===== src/rtl/prbs31_pkg.sv =====
// prbs31_pkg -- shared definitions for the PRBS31 bit-error-rate test block.
//   state_t     : FSM state encoding (also driven out on the 3-bit state port)
//   PRBS_*/TAP_*: polynomial x^31 + x^28 + 1 as register length, tap indices, seed
//   WIN_LEN     : length of the loss-of-lock observation window in rx bits
//   prbs_fb()   : feedback / prediction bit of a 31-bit PRBS register
package prbs31_pkg;

  typedef enum logic [2:0] {
    IDLE   = 3'd0,
    SEED   = 3'd1,
    SYNC   = 3'd2,
    LOCKED = 3'd3,
    DONE   = 3'd4
  } state_t;

  localparam int          PRBS_LEN  = 31;
  localparam int          TAP_A     = 27;
  localparam int          TAP_B     = 30;
  localparam logic [30:0] PRBS_SEED = 31'h1;
  localparam int          WIN_LEN   = 32;

  // LFSR mode select
  localparam logic MODE_GEN = 1'b0;
  localparam logic MODE_CHK = 1'b1;

  function automatic logic prbs_fb(input logic [30:0] r);
    return r[TAP_A] ^ r[TAP_B];
  endfunction

endpackage


===== src/rtl/prbs31_lfsr.sv =====
// prbs31_lfsr -- 31-bit PRBS31 shift register shared by generator and checker.
//   clk, rst_n : clock, asynchronous active-high reset (loads RST_VAL)
//   load       : synchronous load of load_val (wins over en)
//   load_val   : value loaded on load
//   en         : shift one position
//   mode       : MODE_GEN feeds back the taps, MODE_CHK shifts in din
//   din        : serial input used in checker mode
//   msb        : register bit 30 (the generator output bit)
//   pred       : tap XOR, i.e. the predicted next sequence bit
module prbs31_lfsr
  import prbs31_pkg::*;
#(
  parameter logic [30:0] RST_VAL = '0
) (
  input  logic        clk,
  input  logic        rst_n,
  input  logic        load,
  input  logic [30:0] load_val,
  input  logic        en,
  input  logic        mode,
  input  logic        din,
  output logic        msb,
  output logic        pred
);

  logic [30:0] sr_reg;
  logic        shift_in;

  assign shift_in = (mode == MODE_CHK) ? din : prbs_fb(sr_reg);

  always_ff @(posedge clk or posedge rst_n) begin
    if (rst_n) begin
      sr_reg <= RST_VAL;
    end else if (load) begin
      sr_reg <= load_val;
    end else if (en) begin
      sr_reg <= {sr_reg[PRBS_LEN-2:0], shift_in};
    end
  end

  assign msb  = sr_reg[TAP_B];
  assign pred = prbs_fb(sr_reg);

endmodule


===== src/rtl/prbs31_test_ctrl.sv =====
// prbs31_test_ctrl -- PRBS31 BER test sequencer.
// Seeds and runs a PRBS31 generator onto tx_bit, runs a self-synchronising
// checker on rx_bit, declares lock / loss-of-lock and counts bits and errors
// over a programmable burst.
//   clk, rst_n          : clock, asynchronous active-high reset
//   start/abort/inject  : single-cycle control pulses (abort > start)
//   burst_len           : locked bits per run, 0 = run until abort
//   rx_bit, rx_valid    : received serial stream
//   tx_bit, tx_valid    : generated serial stream (registered)
//   state               : current FSM state (prbs31_pkg::state_t)
//   locked, lock_lost   : in LOCKED / lock dropped during this run (sticky)
//   done                : burst complete
//   err_cnt, err_sat    : saturating error count / saturation seen (sticky)
//   bit_cnt             : locked bits counted this run
module prbs31_test_ctrl
  import prbs31_pkg::*;
#(
  parameter int BURST_W     = 16,
  parameter int ERR_W       = 16,
  parameter int LOCK_THRESH = 64,
  parameter int LOSS_THRESH = 8
) (
  input  logic               clk,
  input  logic               rst_n,
  input  logic               start,
  input  logic               abort,
  input  logic               inject,
  input  logic [BURST_W-1:0] burst_len,
  input  logic               rx_bit,
  input  logic               rx_valid,
  output logic               tx_bit,
  output logic               tx_valid,
  output logic [2:0]         state,
  output logic               locked,
  output logic               lock_lost,
  output logic               done,
  output logic [ERR_W-1:0]   err_cnt,
  output logic               err_sat,
  output logic [BURST_W-1:0] bit_cnt
);

  localparam logic [7:0] LOCK_T = LOCK_THRESH[7:0];
  localparam logic [5:0] LOSS_T = LOSS_THRESH[5:0];

  state_t             state_reg;
  logic [7:0]         sync_cnt_reg;
  logic [4:0]         win_bits_reg;
  logic [5:0]         win_errs_reg;
  logic [ERR_W-1:0]   err_cnt_reg;
  logic               err_sat_reg;
  logic [BURST_W-1:0] bit_cnt_reg;
  logic [BURST_W-1:0] burst_reg;
  logic               lock_lost_reg;
  logic               locked_reg;
  logic               done_reg;
  logic               tx_bit_reg;
  logic               tx_valid_reg;
  logic               inj_pend_reg;

  logic               active;
  logic               seed_load;
  logic               gen_msb;
  logic               gen_pred;
  logic               chk_msb;
  logic               chk_pred;
  logic               chk_err;
  logic [7:0]         sync_next;
  logic [5:0]         win_errs_next;
  logic [BURST_W-1:0] bit_cnt_next;
  logic               unused_lfsr_bits;

  assign active        = (state_reg == SYNC) || (state_reg == LOCKED);
  assign seed_load     = (state_reg == SEED);
  assign chk_err       = rx_bit ^ chk_pred;
  assign sync_next     = sync_cnt_reg + 8'd1;
  assign win_errs_next = win_errs_reg + {5'd0, chk_err};
  assign bit_cnt_next  = bit_cnt_reg + BURST_W'(1);

  // Generator: free-running while the test is active.
  prbs31_lfsr #(.RST_VAL(PRBS_SEED)) u_gen (
    .clk      (clk),
    .rst_n    (rst_n),
    .load     (seed_load),
    .load_val (PRBS_SEED),
    .en       (active),
    .mode     (MODE_GEN),
    .din      (1'b0),
    .msb      (gen_msb),
    .pred     (gen_pred)
  );

  // Checker: self-synchronising, shifts only on qualified rx bits.
  prbs31_lfsr #(.RST_VAL(31'h0)) u_chk (
    .clk      (clk),
    .rst_n    (rst_n),
    .load     (seed_load),
    .load_val (31'h0),
    .en       (active & rx_valid),
    .mode     (MODE_CHK),
    .din      (rx_bit),
    .msb      (chk_msb),
    .pred     (chk_pred)
  );

  assign unused_lfsr_bits = gen_pred ^ chk_msb;

  always_ff @(posedge clk or posedge rst_n) begin
    if (rst_n) begin
      state_reg     <= IDLE;
      sync_cnt_reg  <= '0;
      win_bits_reg  <= '0;
      win_errs_reg  <= '0;
      err_cnt_reg   <= '0;
      err_sat_reg   <= 1'b0;
      bit_cnt_reg   <= '0;
      burst_reg     <= '0;
      lock_lost_reg <= 1'b0;
      locked_reg    <= 1'b0;
      done_reg      <= 1'b0;
      tx_bit_reg    <= 1'b0;
      tx_valid_reg  <= 1'b0;
      inj_pend_reg  <= 1'b0;
    end else begin
      // Transmit path follows the current state, so it trails a state
      // change by one cycle. A pending inject is consumed by the very next
      // transmitted bit; a new inject pulse re-arms it.
      tx_valid_reg <= active;
      tx_bit_reg   <= active ? (gen_msb ^ inj_pend_reg) : 1'b0;
      inj_pend_reg <= active & inject;

      if (abort) begin
        // Counters and sticky flags stay readable after an abort.
        state_reg  <= IDLE;
        locked_reg <= 1'b0;
        done_reg   <= 1'b0;
      end else begin
        case (state_reg)
          IDLE: begin
            if (start) state_reg <= SEED;
          end

          SEED: begin
            sync_cnt_reg  <= '0;
            win_bits_reg  <= '0;
            win_errs_reg  <= '0;
            err_cnt_reg   <= '0;
            err_sat_reg   <= 1'b0;
            bit_cnt_reg   <= '0;
            lock_lost_reg <= 1'b0;
            burst_reg     <= burst_len;
            state_reg     <= SYNC;
          end

          SYNC: begin
            if (rx_valid) begin
              if (chk_err) begin
                sync_cnt_reg <= '0;
              end else if (sync_next == LOCK_T) begin
                sync_cnt_reg <= '0;
                win_bits_reg <= '0;
                win_errs_reg <= '0;
                locked_reg   <= 1'b1;
                state_reg    <= LOCKED;
              end else begin
                sync_cnt_reg <= sync_next;
              end
            end
          end

          LOCKED: begin
            if (rx_valid) begin
              bit_cnt_reg <= bit_cnt_next;
              if (chk_err) begin
                if (&err_cnt_reg) err_sat_reg <= 1'b1;
                else              err_cnt_reg <= err_cnt_reg + ERR_W'(1);
              end
              // 5-bit bit counter wraps every WIN_LEN valid bits; the error
              // tally restarts with it unless this bit already drops lock.
              win_bits_reg <= win_bits_reg + 5'd1;
              if (win_bits_reg == 5'(WIN_LEN - 1)) win_errs_reg <= '0;
              else                                 win_errs_reg <= win_errs_next;

              // A completed burst wins over a simultaneous loss of lock.
              if ((burst_reg != '0) && (bit_cnt_next == burst_reg)) begin
                locked_reg <= 1'b0;
                done_reg   <= 1'b1;
                state_reg  <= DONE;
              end else if (win_errs_next >= LOSS_T) begin
                locked_reg    <= 1'b0;
                lock_lost_reg <= 1'b1;
                sync_cnt_reg  <= '0;
                state_reg     <= SYNC;
              end
            end
          end

          DONE: begin
            if (start) begin
              done_reg  <= 1'b0;
              state_reg <= SEED;
            end
          end

          default: state_reg <= IDLE;
        endcase
      end
    end
  end

  assign state     = state_reg;
  assign locked    = locked_reg;
  assign lock_lost = lock_lost_reg;
  assign done      = done_reg;
  assign err_cnt   = err_cnt_reg;
  assign err_sat   = err_sat_reg;
  assign bit_cnt   = bit_cnt_reg;
  assign tx_bit    = tx_bit_reg;
  assign tx_valid  = tx_valid_reg;

endmodule


===== config.mk =====
export PLATFORM = asap7
export DESIGN_NAME = prbs31_test_ctrl
export DESIGN_NICKNAME = d
export VERILOG_FILES = /design/src/rtl/prbs31_pkg.sv /design/src/rtl/prbs31_lfsr.sv /design/src/rtl/prbs31_test_ctrl.sv
export SDC_FILE = /design/constraint.sdc
export NUM_CORES = 1
export LEC_CHECK = 0
export ABC_AREA = 1
export BUFFER_PORTS_ARGS = -buffer_cell BUFx2_ASAP7_75t_R
export CORE_ASPECT_RATIO = 1.1
export CORE_MARGIN = 1.2
export CORE_UTILIZATION = 35
export CORNER = TC
export DETAILED_ROUTE_END_ITERATION = 10
export REMOVE_ABC_BUFFERS = 1
export SLEW_MARGIN = 20
export SYNTH_ARGS = -nofsm -noshare
export SYNTH_HDL_FRONTEND = slang
export SYNTH_HIERARCHICAL = 1
export SYNTH_MINIMUM_KEEP_SIZE = 0
export SYNTH_SLANG_ARGS = --single-unit

===== constraint.sdc =====
# times in ps, capacitances in fF
create_clock -name clk -period 770 [get_ports clk]
set_input_delay 77 -clock clk [delete_from_list [all_inputs] [get_ports clk]]
set_output_delay 77 -clock clk [all_outputs]
set_load 2 [all_outputs]

==> flow_metrics.py, run 1 <==
metrics = {
    "clock_network": {
        "cts_tree": "built",
        "cts_sinks": 139,
        "insertion_delay_ps": 86,
        "cts_buffers": 17,
        "cts-htree-levels": 4,
        "cts_buffer_depth": 2,
        "ctsResizeCount": 0,
        "clock-root-buffer": "BUFx4",
        "clk_pin_slew_ps": 16,
    },
    "worst_setup_path": {
        "critPathBufInv": 2,
        "crit_type": "reg2reg",
        "worstRegToRegCells": 16,
        "cp_top_family": "simple AND/OR/NAND/NOR gates",
        "crit_cells": 16,
        "rr_endpoint": "sync_cnt_reg[2]",
        "max_stage_delay_ps": 67,
        "timing.rr.start": "u_chk/sr_reg[27]",
        "cp_max_fo": 8,
        "required_ps": 833,
        "cp-end-kind": "register",
        "rrSetupSlack_ps": 276,
        "crit_top_cell": "NAND2x1",
        "crit_path_start_kind": "register",
        "critPathArrivalTime_ps": 557,
        "critPathCapture": "sync_cnt_reg[2]",
        "path_cells": "INVx1 -> NAND2x1 -> AND2x2 -> XNOR2x2 -> NOR2x2 -> NAND2x1 -> NOR2x1 -> NAND2x1 -> NOR2x1 -> XOR2x2 -> NOR3x1 -> INVx1 -> OAI21x1 -> AOI21x1 -> NAND2x1 -> NAND2x1",
        "slowest_stage": "DFFASRHQNx1",
        "crit_start": "u_chk/sr_reg[27]",
    },
    "die": {
        "die_y_um": 22.6,
        "row_count": 74,
        "initial_utilization_pct": 35.5,
        "die_area_sq_um": 468,
        "fp.coreArea_sq_um": 365,
        "io_pins": 64,
        "die_x_um": 20.7,
    },
    "sta": {
        "fin_skew_ps": 6.36,
        "finalSetupViolCount": 0,
        "rsz0062_at_grt": "no",
        "finalHoldViolCount": 0,
        "timing.fmax_mhz": 2020,
        "worst_slew_pin_slew_ps": 217,
        "post-route-period-util_pct": 64.1,
        "timing_max_transition_violations_final": 0,
        "worst_slack_ps": 276,
        "timing.final.crit_period_ps": 494,
        "relSlewSlack_pct": 32.2,
    },
    "cells_and_area": {
        "drive_above_1_share_pct": 18.2,
        "nets": 1211,
        "layoutNonFillerInstCount": 1349,
        "stdcell_area_sq_um": 149,
        "diodes": 0,
        "area_growth_pct": 15.1,
    },
    "power_and_ir_drop": {
        "ir_worst_vdd_mv": 3.10,
        "p_total_uw": 992,
        "power_density_mw_per_mm2": 6650,
        "p_leak_uw": 0.101,
    },
    "run_status": {
        "status": "finished, final reports clean",
    },
    "placed_design": {
        "dp_hpwl_mm": 1.67,
        "dp.cells": 1316,
        "io_buffers": 63,
        "placed_area_sq_um": 144,
        "routabilityCongestion": 0.554,
        "pre_cts_ws_ps": 236,
    },
    "global_routing": {
        "grt_pass1_wl_mm": 3.83,
        "track_usage_pct": 6.24,
        "grt_overflow": 0,
        "first_global_vias": 7806,
        "grt_max_degree": 115,
    },
    "detailed_routing": {
        "drc_errors": 0,
        "drt_iter0_markers": 164,
        "routedWlPerCell_um": 1.73,
        "antenna_left": 0,
        "vias_per_cell": 6.23,
        "vias": 8410,
        "dr.pass1.iters": 3,
        "wl_mm": 2.33,
    },
    "job": {
        "maxCapViolations": 0,
    },
    "synthesis": {
        "syn_inst": 934,
        "synth_area_sq_um": 130,
        "ys.warnings.count": 34,
        "syn_area_per_cell_sq_um": 0.139,
    },
    "worst_hold_path": {
        "holdCritPathClass": "in2reg",
    },
}
==> where the power goes <==
part | switching [uW] | leakage, uW | internal [uW]
clock | 88.0 | 0.00708 | 118
combinational | 298 | 0.0727 | 169
sequential | 57.4 | 0.0216 | 261
total | 443 | 0.101 | 548
==> cell type report <==
type	instances	area, sq um
clock buffers	23	4.27
flip-flops and latches	139	52.7
clock inverters	9	0.729
fillers	1880	216
multi-input cells	638	67.5
well taps	148	4.32
repair buffers	69	5.22
tie cells	206	9.01
inverters	117	5.31
==> per-stage QoR <==
stage | hold slack, ps | utilization, % | TNS [ps]
2_1_floorplan | 54.9 | - | -9616
3_3_place_gp | 56.3 | 39.5 | 0
3_5_place_dp | 57.0 | 39.5 | 0
4_1_cts | 2.00 | 40.9 | 0
5_1_grt | 1.47 | 40.9 | 0
6_report | 7.67 | 40.9 | 0
==> how the worst min path moves through the flow <==
stage          cells after the start          endpoint        startpoint
2_1_floorplan                      1  u_chk/sr_reg[29]  u_chk/sr_reg[29]
3_3_place_gp                       1  u_chk/sr_reg[29]  u_chk/sr_reg[29]
3_5_place_dp                       1  u_chk/sr_reg[29]  u_chk/sr_reg[29]
4_1_cts                            2      inj_pend_reg             rst_n
5_1_grt                            2      inj_pend_reg            inject
6_report                           2      inj_pend_reg            inject
==> layout by cell type, fill, tap and decap left out, types with 7 or more instances in the layout <==
master	instances
AO21x1	32
TIEHIx1	142
XOR2x2	23
AO32x1	16
AND2x2	51
OA21x2	13
AND3x1	28
TIELOx1	64
INVx1	108
BUFx10	19
NAND2x1	109
BUFx2	66
OR3x1	8
NAND3x1	26
AOI21x1	57
NOR3x1	7
NOR2x1	112
INVx2	7
OAI21x1	128
DFFASRHQNx1	139
==> metal layers <==
layer  track usage (%)  part of all wire [%]  wire length, um  vias to the layer above
M5                1.56                   2.0               47                        0
M2                14.5                    41              963                     4711
M4                1.68                   6.7              155                       47
M6                   0                     0                0                        0
M7                   0                     0                0                        -
M3                12.7                    50             1160                      330
M1                   -                     -                -                     3322
==> what timing repair did <==
item,4_1_cts,5_1_grt
setup endpoints to repair,0,0
setup buffers,0,0
hold buffers,0,1
endpoints found under the hold margin,0,3
(Power assumes the default switching activity.)
==> run 2: changes to the inputs <==
==> constraint.sdc (replaced) <==
# times in ps, capacitances in fF
create_clock -name clk -period 440 [get_ports clk]
set_input_delay 44 -clock clk [delete_from_list [all_inputs] [get_ports clk]]
set_output_delay 44 -clock clk [all_outputs]
set_load 2 [all_outputs]
==> run 2 against run 1 <==
  * Global-route usage grew 0.13 points
  * Wire length grew 1.9%
  * Combinational power grew 84%
  * Final cell count grew 3.7%
  * Count of clock-buffer cells in the layout grew 2
  * Setup slack lost 260 ps
==> flow_metrics.py, run 2 (same netlist as run 1, synthesis figures left out) <==
metrics = {
    "detailed_routing": {
        "wl_mm": 2.37,
        "routedWlPerCell_um": 1.70,
        "vias_per_cell": 6.22,
        "antenna_left": 0,
        "dr.pass1.iters": 4,
        "drc_errors": 0,
        "drt_iter0_markers": 215,
        "vias": 8708,
    },
    "global_routing": {
        "grt_overflow": 0,
        "first_global_vias": 8130,
        "track_usage_pct": 6.38,
        "grt_pass1_wl_mm": 3.90,
        "grt_max_degree": 74,
    },
    "die": {
        "initial_utilization_pct": 35.5,
        "die_area_sq_um": 468,
        "row_count": 74,
        "die_x_um": 20.7,
        "fp.coreArea_sq_um": 365,
        "die_y_um": 22.6,
        "io_pins": 64,
    },
    "sta": {
        "finalHoldViolCount": 0,
        "finalSetupViolCount": 0,
        "timing.fmax_mhz": 2380,
        "timing.final.crit_period_ps": 420,
        "worst_slew_pin_slew_ps": 138,
        "timing.hold.ws_ps": 3.97,
        "timing_max_transition_violations_final": 0,
        "rsz0062_at_grt": "no",
        "fin_skew_ps": 5.22,
        "relSlewSlack_pct": 56.8,
        "post-route-period-util_pct": 95.5,
    },
    "clock_network": {
        "cts_buffer_depth": 2,
        "cts_buffers": 17,
        "cts_tree": "built",
        "insertion_delay_ps": 86,
        "cts_sinks": 139,
        "clock-root-buffer": "BUFx4",
        "clk_pin_slew_ps": 16,
        "cts-htree-levels": 4,
    },
    "power_and_ir_drop": {
        "ir_worst_vdd_mv": 3.58,
        "power_density_mw_per_mm2": 11700,
        "p_leak_uw": 0.109,
    },
    "worst_setup_path": {
        "crit_top_cell": "NAND2x1",
        "max_stage_delay_ps": 71,
        "cp-end-kind": "register",
        "cp_max_fo": 8,
        "critPathArrivalTime_ps": 486,
        "cp_top_family": "simple AND/OR/NAND/NOR gates",
        "rrSetupSlack_ps": 20,
        "required_ps": 506,
        "path_cells": "INVx1 -> NAND2x1 -> AND2x2 -> XNOR2x2 -> NOR2x2 -> NAND2x2 -> NOR2x2 -> NAND2x1 -> NOR2x1 -> XOR2x2 -> NOR3x1 -> BUFx3 -> AOI21x1 -> OAI21x1 -> BUFx6f -> NAND2x1 -> NAND2x1",
        "slowest_stage": "DFFASRHQNx1",
        "crit_path_start_kind": "register",
        "crit_type": "reg2reg",
        "critPathBufInv": 3,
    },
    "cells_and_area": {
        "nets": 1261,
        "stdcell_area_sq_um": 154,
        "drive_above_1_share_pct": 21.7,
        "fin_util_pct": 42.2,
        "diodes": 0,
        "final_common_cell": "TIEHIx1",
        "area_growth_pct": 18.9,
        "final.fill_count": 1840,
        "final_cell_mix": "TIEHIx1, DFFASRHQNx1, OAI21x1, NOR2x1, NAND2x1",
    },
    "job": {
        "maxCapViolations": 0,
    },
    "run_status": {
        "status": "finished, final reports clean",
    },
    "worst_hold_path": {
        "holdCritPathClass": "in2reg",
    },
    "placed_design": {
        "io_buffers": 63,
        "dp_hpwl_mm": 1.69,
        "routabilityCongestion": 0.531,
        "placed_area_sq_um": 146,
    },
}
## run 2: cell types whose count changed in the layout (fill, tap and decap cells not counted), sizes merged
cell,delta
INV,-2
BUF,+52
## run 2: layout make-up
class	count	area, sq um	share of cell area [%]
multi-input cells	638	67.6	43.9
repair buffers	119	9.52	6.18
clock inverters	7	0.539	0.350
well taps	148	4.32	2.80
clock buffers	25	4.97	3.23
flip-flops and latches	139	52.7	34.2
tie cells	206	9.01	5.85
inverters	117	5.34	3.46
## run 2: path summary, 6_finish.rpt
check	start	endpoint	cells after the start
worst max-delay path	u_chk/sr_reg[30]	sync_cnt_reg[6]	17
worst min-delay path	rx_bit	u_chk/sr_reg[0]	4
worst max register to register	u_chk/sr_reg[30]	sync_cnt_reg[6]	17
worst min register to register	u_gen/sr_reg[29]	u_gen/sr_reg[29]	1
max in group asynchronous	rst_n	err_cnt[10]	5
min in group asynchronous	rst_n	u_chk/sr_reg[22]	4
## run 2: metrics by stage
stage	total power (uW)	setup TNS, ps	setup WS (ps)	cells
global route	1890	0	0.441	1399
global placement	1410	-58.0	-8.01	1332
CTS	1820	0	2.86	1396
finish	1810	0	20.0	1399
floorplan	1310	-41326	-510	1100
detailed placement	1410	-124	-17.6	1332
## run 2: power breakdown
part	switching [uW]	internal [uW]	total, uW
clock network	154	239	393
logic	532	325	857
registers	100	458	558
total	786	1020	1810
## run 2: routing by layer
layer | vias up | GRT usage (%) | wire (um)
M7 | - | 0 | 0
M1 | 3421 | - | -
M6 | 0 | 0 | 0
M3 | 314 | 13.2 | 1200
M4 | 47 | 1.54 | 139
M5 | 0 | 1.57 | 45
M2 | 4926 | 14.7 | 989
## run 2: worst min-delay path: stages
cell     delay, ps
BUFx2           15
BUFx2           20
OAI21x1         13
OAI21x1          9
## run 2: what timing repair did
item / CTS / global route
hold buffers: 30 / 0
pin swaps: 1 / 1
gates resized for setup: 0 / 4
setup buffers: 2 / 3
endpoints found under the hold margin: 84 / 0
setup endpoints to repair: 8 / 8
==> run 3: changes to the inputs <==
--- a/config.mk
+++ b/config.mk
@@ -16,6 +16,4 @@
 export SLEW_MARGIN = 20
 export SYNTH_ARGS = -nofsm -noshare
 export SYNTH_HDL_FRONTEND = slang
-export SYNTH_HIERARCHICAL = 1
-export SYNTH_MINIMUM_KEEP_SIZE = 0
 export SYNTH_SLANG_ARGS = --single-unit
==> constraint.sdc (replaced) <==
# times in ps, capacitances in fF
create_clock -name clk -period 500 [get_ports clk]
set_input_delay 50 -clock clk [delete_from_list [all_inputs] [get_ports clk]]
set_output_delay 50 -clock clk [all_outputs]
set_load 2 [all_outputs]
==> run 3 against run 2 <==
  * Global-route usage up 0.23 points
  * Combinational power is 39% lower
  * Count of clock-buffer cells in the layout is 5 lower
  * Core utilization shrank 0.79 points
  * Setup slack gained 42 ps
  * Flip-flop and latch count did not move
  * Clock power is 20% lower
  * Wire length shrank 1.2%
  * Sequential share of layout area up 3.6 points
  * Final cell count is 11% lower
  * Synthesized cell count down 6.0%
  * Highest routed layer unchanged
==> flow_metrics.py, run 3 <==
metrics = {
    "sta": {
        "timing.fmax_mhz": 2280,
        "timing.final.crit_period_ps": 439,
        "finalSetupViolCount": 0,
        "post-route-period-util_pct": 87.7,
        "worst_slew_pin_slew_ps": 229,
        "finalHoldViolCount": 0,
        "timing_max_transition_violations_final": 0,
        "relSlewSlack_pct": 28.5,
        "rsz0062_at_grt": "no",
        "worst_slack_ps": 61.5,
        "fin_skew_ps": 5.37,
    },
    "cells_and_area": {
        "stdcell_area_sq_um": 139,
        "drive_above_1_share_pct": 20.2,
        "diodes": 0,
        "final_common_cell": "INVx1",
        "final.fill_count": 1710,
        "layoutNonFillerInstCount": 1252,
        "final_cell_mix": "INVx1, DFFASRHQNx1, TIEHIx1, BUFx2, NAND2x1",
        "nets": 1120,
        "seqCellArea_sq_um": 52.7,
        "multi_input_area_sq_um": 56.2,
        "fin_util_pct": 41.4,
        "area_growth_pct": 16.7,
    },
    "worst_hold_path": {
        "holdCritPathClass": "in2reg",
        "hold_start": "rx_bit",
        "min_delay_path_depth": 3,
    },
    "die": {
        "row_count": 71,
        "die_area_sq_um": 436,
        "io_pins": 64,
        "initial_utilization_pct": 35.5,
        "die_x_um": 20.0,
        "fp.coreArea_sq_um": 336,
        "die_y_um": 21.8,
    },
    "power_and_ir_drop": {
        "p_leak_uw": 0.0958,
        "ir_worst_vdd_mv": 2.71,
        "power_density_mw_per_mm2": 8920,
    },
    "synthesis": {
        "yosysMostFrequentCell": "INVx1",
        "ys.flop_type": "DFFASRHQNx1",
        "syn_area_per_cell_sq_um": 0.136,
        "ys.warnings.count": 1,
        "synthAdderAreaFrac_pct": 0,
        "synth_compound_area_share_pct": 17.4,
        "synth_area_leaders": "DFFASRHQNx1, INVx1, NAND2x1",
        "synth_simple_gate_area_share_pct": 26.6,
        "yosys.area.top_type_share_pct": 44.1,
        "ys_async_sr_fraction_pct": 100,
        "syn_inst": 878,
        "yosys_register_bits": 139,
        "synth_cell_type_count": 36,
        "synth_area_sq_um": 119,
        "synthTopCellsByCount": "INVx1, DFFASRHQNx1, NAND2x1",
        "ys_seq_area_share_pct": 44.1,
        "synth_xor_area_share_pct": 3.01,
        "synth.largest_area_cell": "DFFASRHQNx1",
        "synth_comb_area_leader": "simple AND/OR/NAND/NOR gates",
    },
    "worst_setup_path": {
        "crit_path_start_kind": "register",
        "critPathArrivalTime_ps": 514,
        "rrSetupSlack_ps": 61,
        "path_cells": "INVx2 -> AO21x1 -> NOR2x1 -> NAND2x2 -> NOR2x1 -> INVx1 -> NOR2x1 -> AO22x1",
        "worstRegToRegCells": 8,
        "rr_endpoint": "win_errs_reg[4]",
        "cp-end-kind": "register",
        "max_stage_delay_ps": 107,
        "slowest_stage": "DFFASRHQNx1",
        "required_ps": 576,
        "timing.rr.start": "state[2]",
        "crit_top_cell": "NOR2x1",
        "critPathBufInv": 2,
        "cp_top_family": "simple AND/OR/NAND/NOR gates",
        "cp_max_fo": 17,
        "crit_start": "state[2]",
        "critPathCapture": "win_errs_reg[4]",
        "crit_type": "reg2reg",
        "crit_cells": 8,
    },
    "detailed_routing": {
        "m2Wirelength_um": 931,
        "drc_errors": 0,
        "drt_iter0_markers": 239,
        "vias_per_cell": 6.37,
        "routedWlPerCell_um": 1.87,
        "dr.pass1.iters": 4,
        "dr_wl_m4_um": 133,
        "dr_wl_m3_mm": 1.23,
        "vias": 7981,
        "antenna_left": 0,
        "wl_mm": 2.35,
    },
    "global_routing": {
        "grt_max_degree": 90,
        "first_global_vias": 7453,
        "grt_pass1_wl_mm": 3.77,
        "track_usage_pct": 6.61,
        "grt_overflow": 0,
    },
    "run_status": {
        "status": "finished, final reports clean",
    },
    "clock_network": {
        "clock-root-buffer": "BUFx4",
        "cts_tree": "built",
        "insertion_delay_ps": 84,
        "cts_setup_buffers": 0,
        "cts_sinks": 139,
        "cts_buffers": 17,
        "cts_buffer_depth": 2,
        "cts-htree-levels": 4,
        "ctsResizeCount": 0,
        "clk_pin_slew_ps": 16,
    },
    "job": {
        "maxCapViolations": 0,
    },
    "placed_design": {
        "dp_hpwl_mm": 1.68,
        "dp.cells": 1199,
        "routabilityCongestion": 0.542,
        "pre_cts_ws_ps": 67.5,
        "io_buffers": 63,
        "placed_area_sq_um": 133,
    },
}
## run 3: cells by family (layout without fill, tap and decap cells)
| group | Yosys count | in the layout |
|---|---|---|
| other | 1 | 139 |
| XOR/XNOR | 22 | 22 |
| buffers and inverters | 211 | 305 |
| AO/OA/AOI/OAI | 193 | 193 |
| flip-flops | 139 | 139 |
| AND/OR/NAND/NOR | 312 | 312 |
## run 3: how the worst min path moves through the flow
stage	end	slack, ps
after global placement	u_chk.sr_reg[29]	56
after CTS	burst_reg[12]	1
after detailed placement	u_chk.sr_reg[29]	57
after global routing	u_chk.sr_reg[0]	1
final	u_chk.sr_reg[0]	5
after floorplan	inj_pend_reg	53
## run 3: worst register-to-register path, delay by kind of cell, from the launching register on
kind            cells  stage delay (ps)
simple gates        4              181
flops               1              107
buf+inv             2               82
compound gates      2               60
## run 3: what timing repair did
action                                  CTS  global route
endpoints found under the setup margin    0             0
hold buffers                             20             1
hold endpoints to repair                 16             1
## run 3: power breakdown
part / internal, uW / switching (uW)
sequential: 348 / 58.9
combinational: 195 / 328
clock: 173 / 142
total: 716 / 528
## run 3: final cells by class
cell class	count	share of cell area (%)
Tie cell	139	4.36
Clock buffer	20	2.81
Clock inverter	12	0.910
Inverter	177	5.71
Timing Repair Buffer	96	5.14
Multi-Input combinational cell	527	40.3
Tap cell	142	2.97
Sequential cell	139	37.8
## run 3: metrics by stage
step / setup TNS (ps) / total power [uW] / hold WS, ps
after detailed placement: 0 / 936 / 56.8
after global placement: 0 / 934 / 56.5
after floorplan: -4503 / 840 / 53.0
after global routing: 0 / 1300 / 1.01
after CTS: 0 / 1260 / 1.17
final: 0 / 1240 / 4.79
## run 3: metal layers
| layer | part of all wire, % | global-route usage (%) |
|---|---|---|
| M2 | 40 | 15.1 |
| M3 | 52 | 13.7 |
| M4 | 5.7 | 1.58 |
| M5 | 2.3 | 1.73 |
| M6 | 0 | 0 |
| M7 | 0 | 0 |
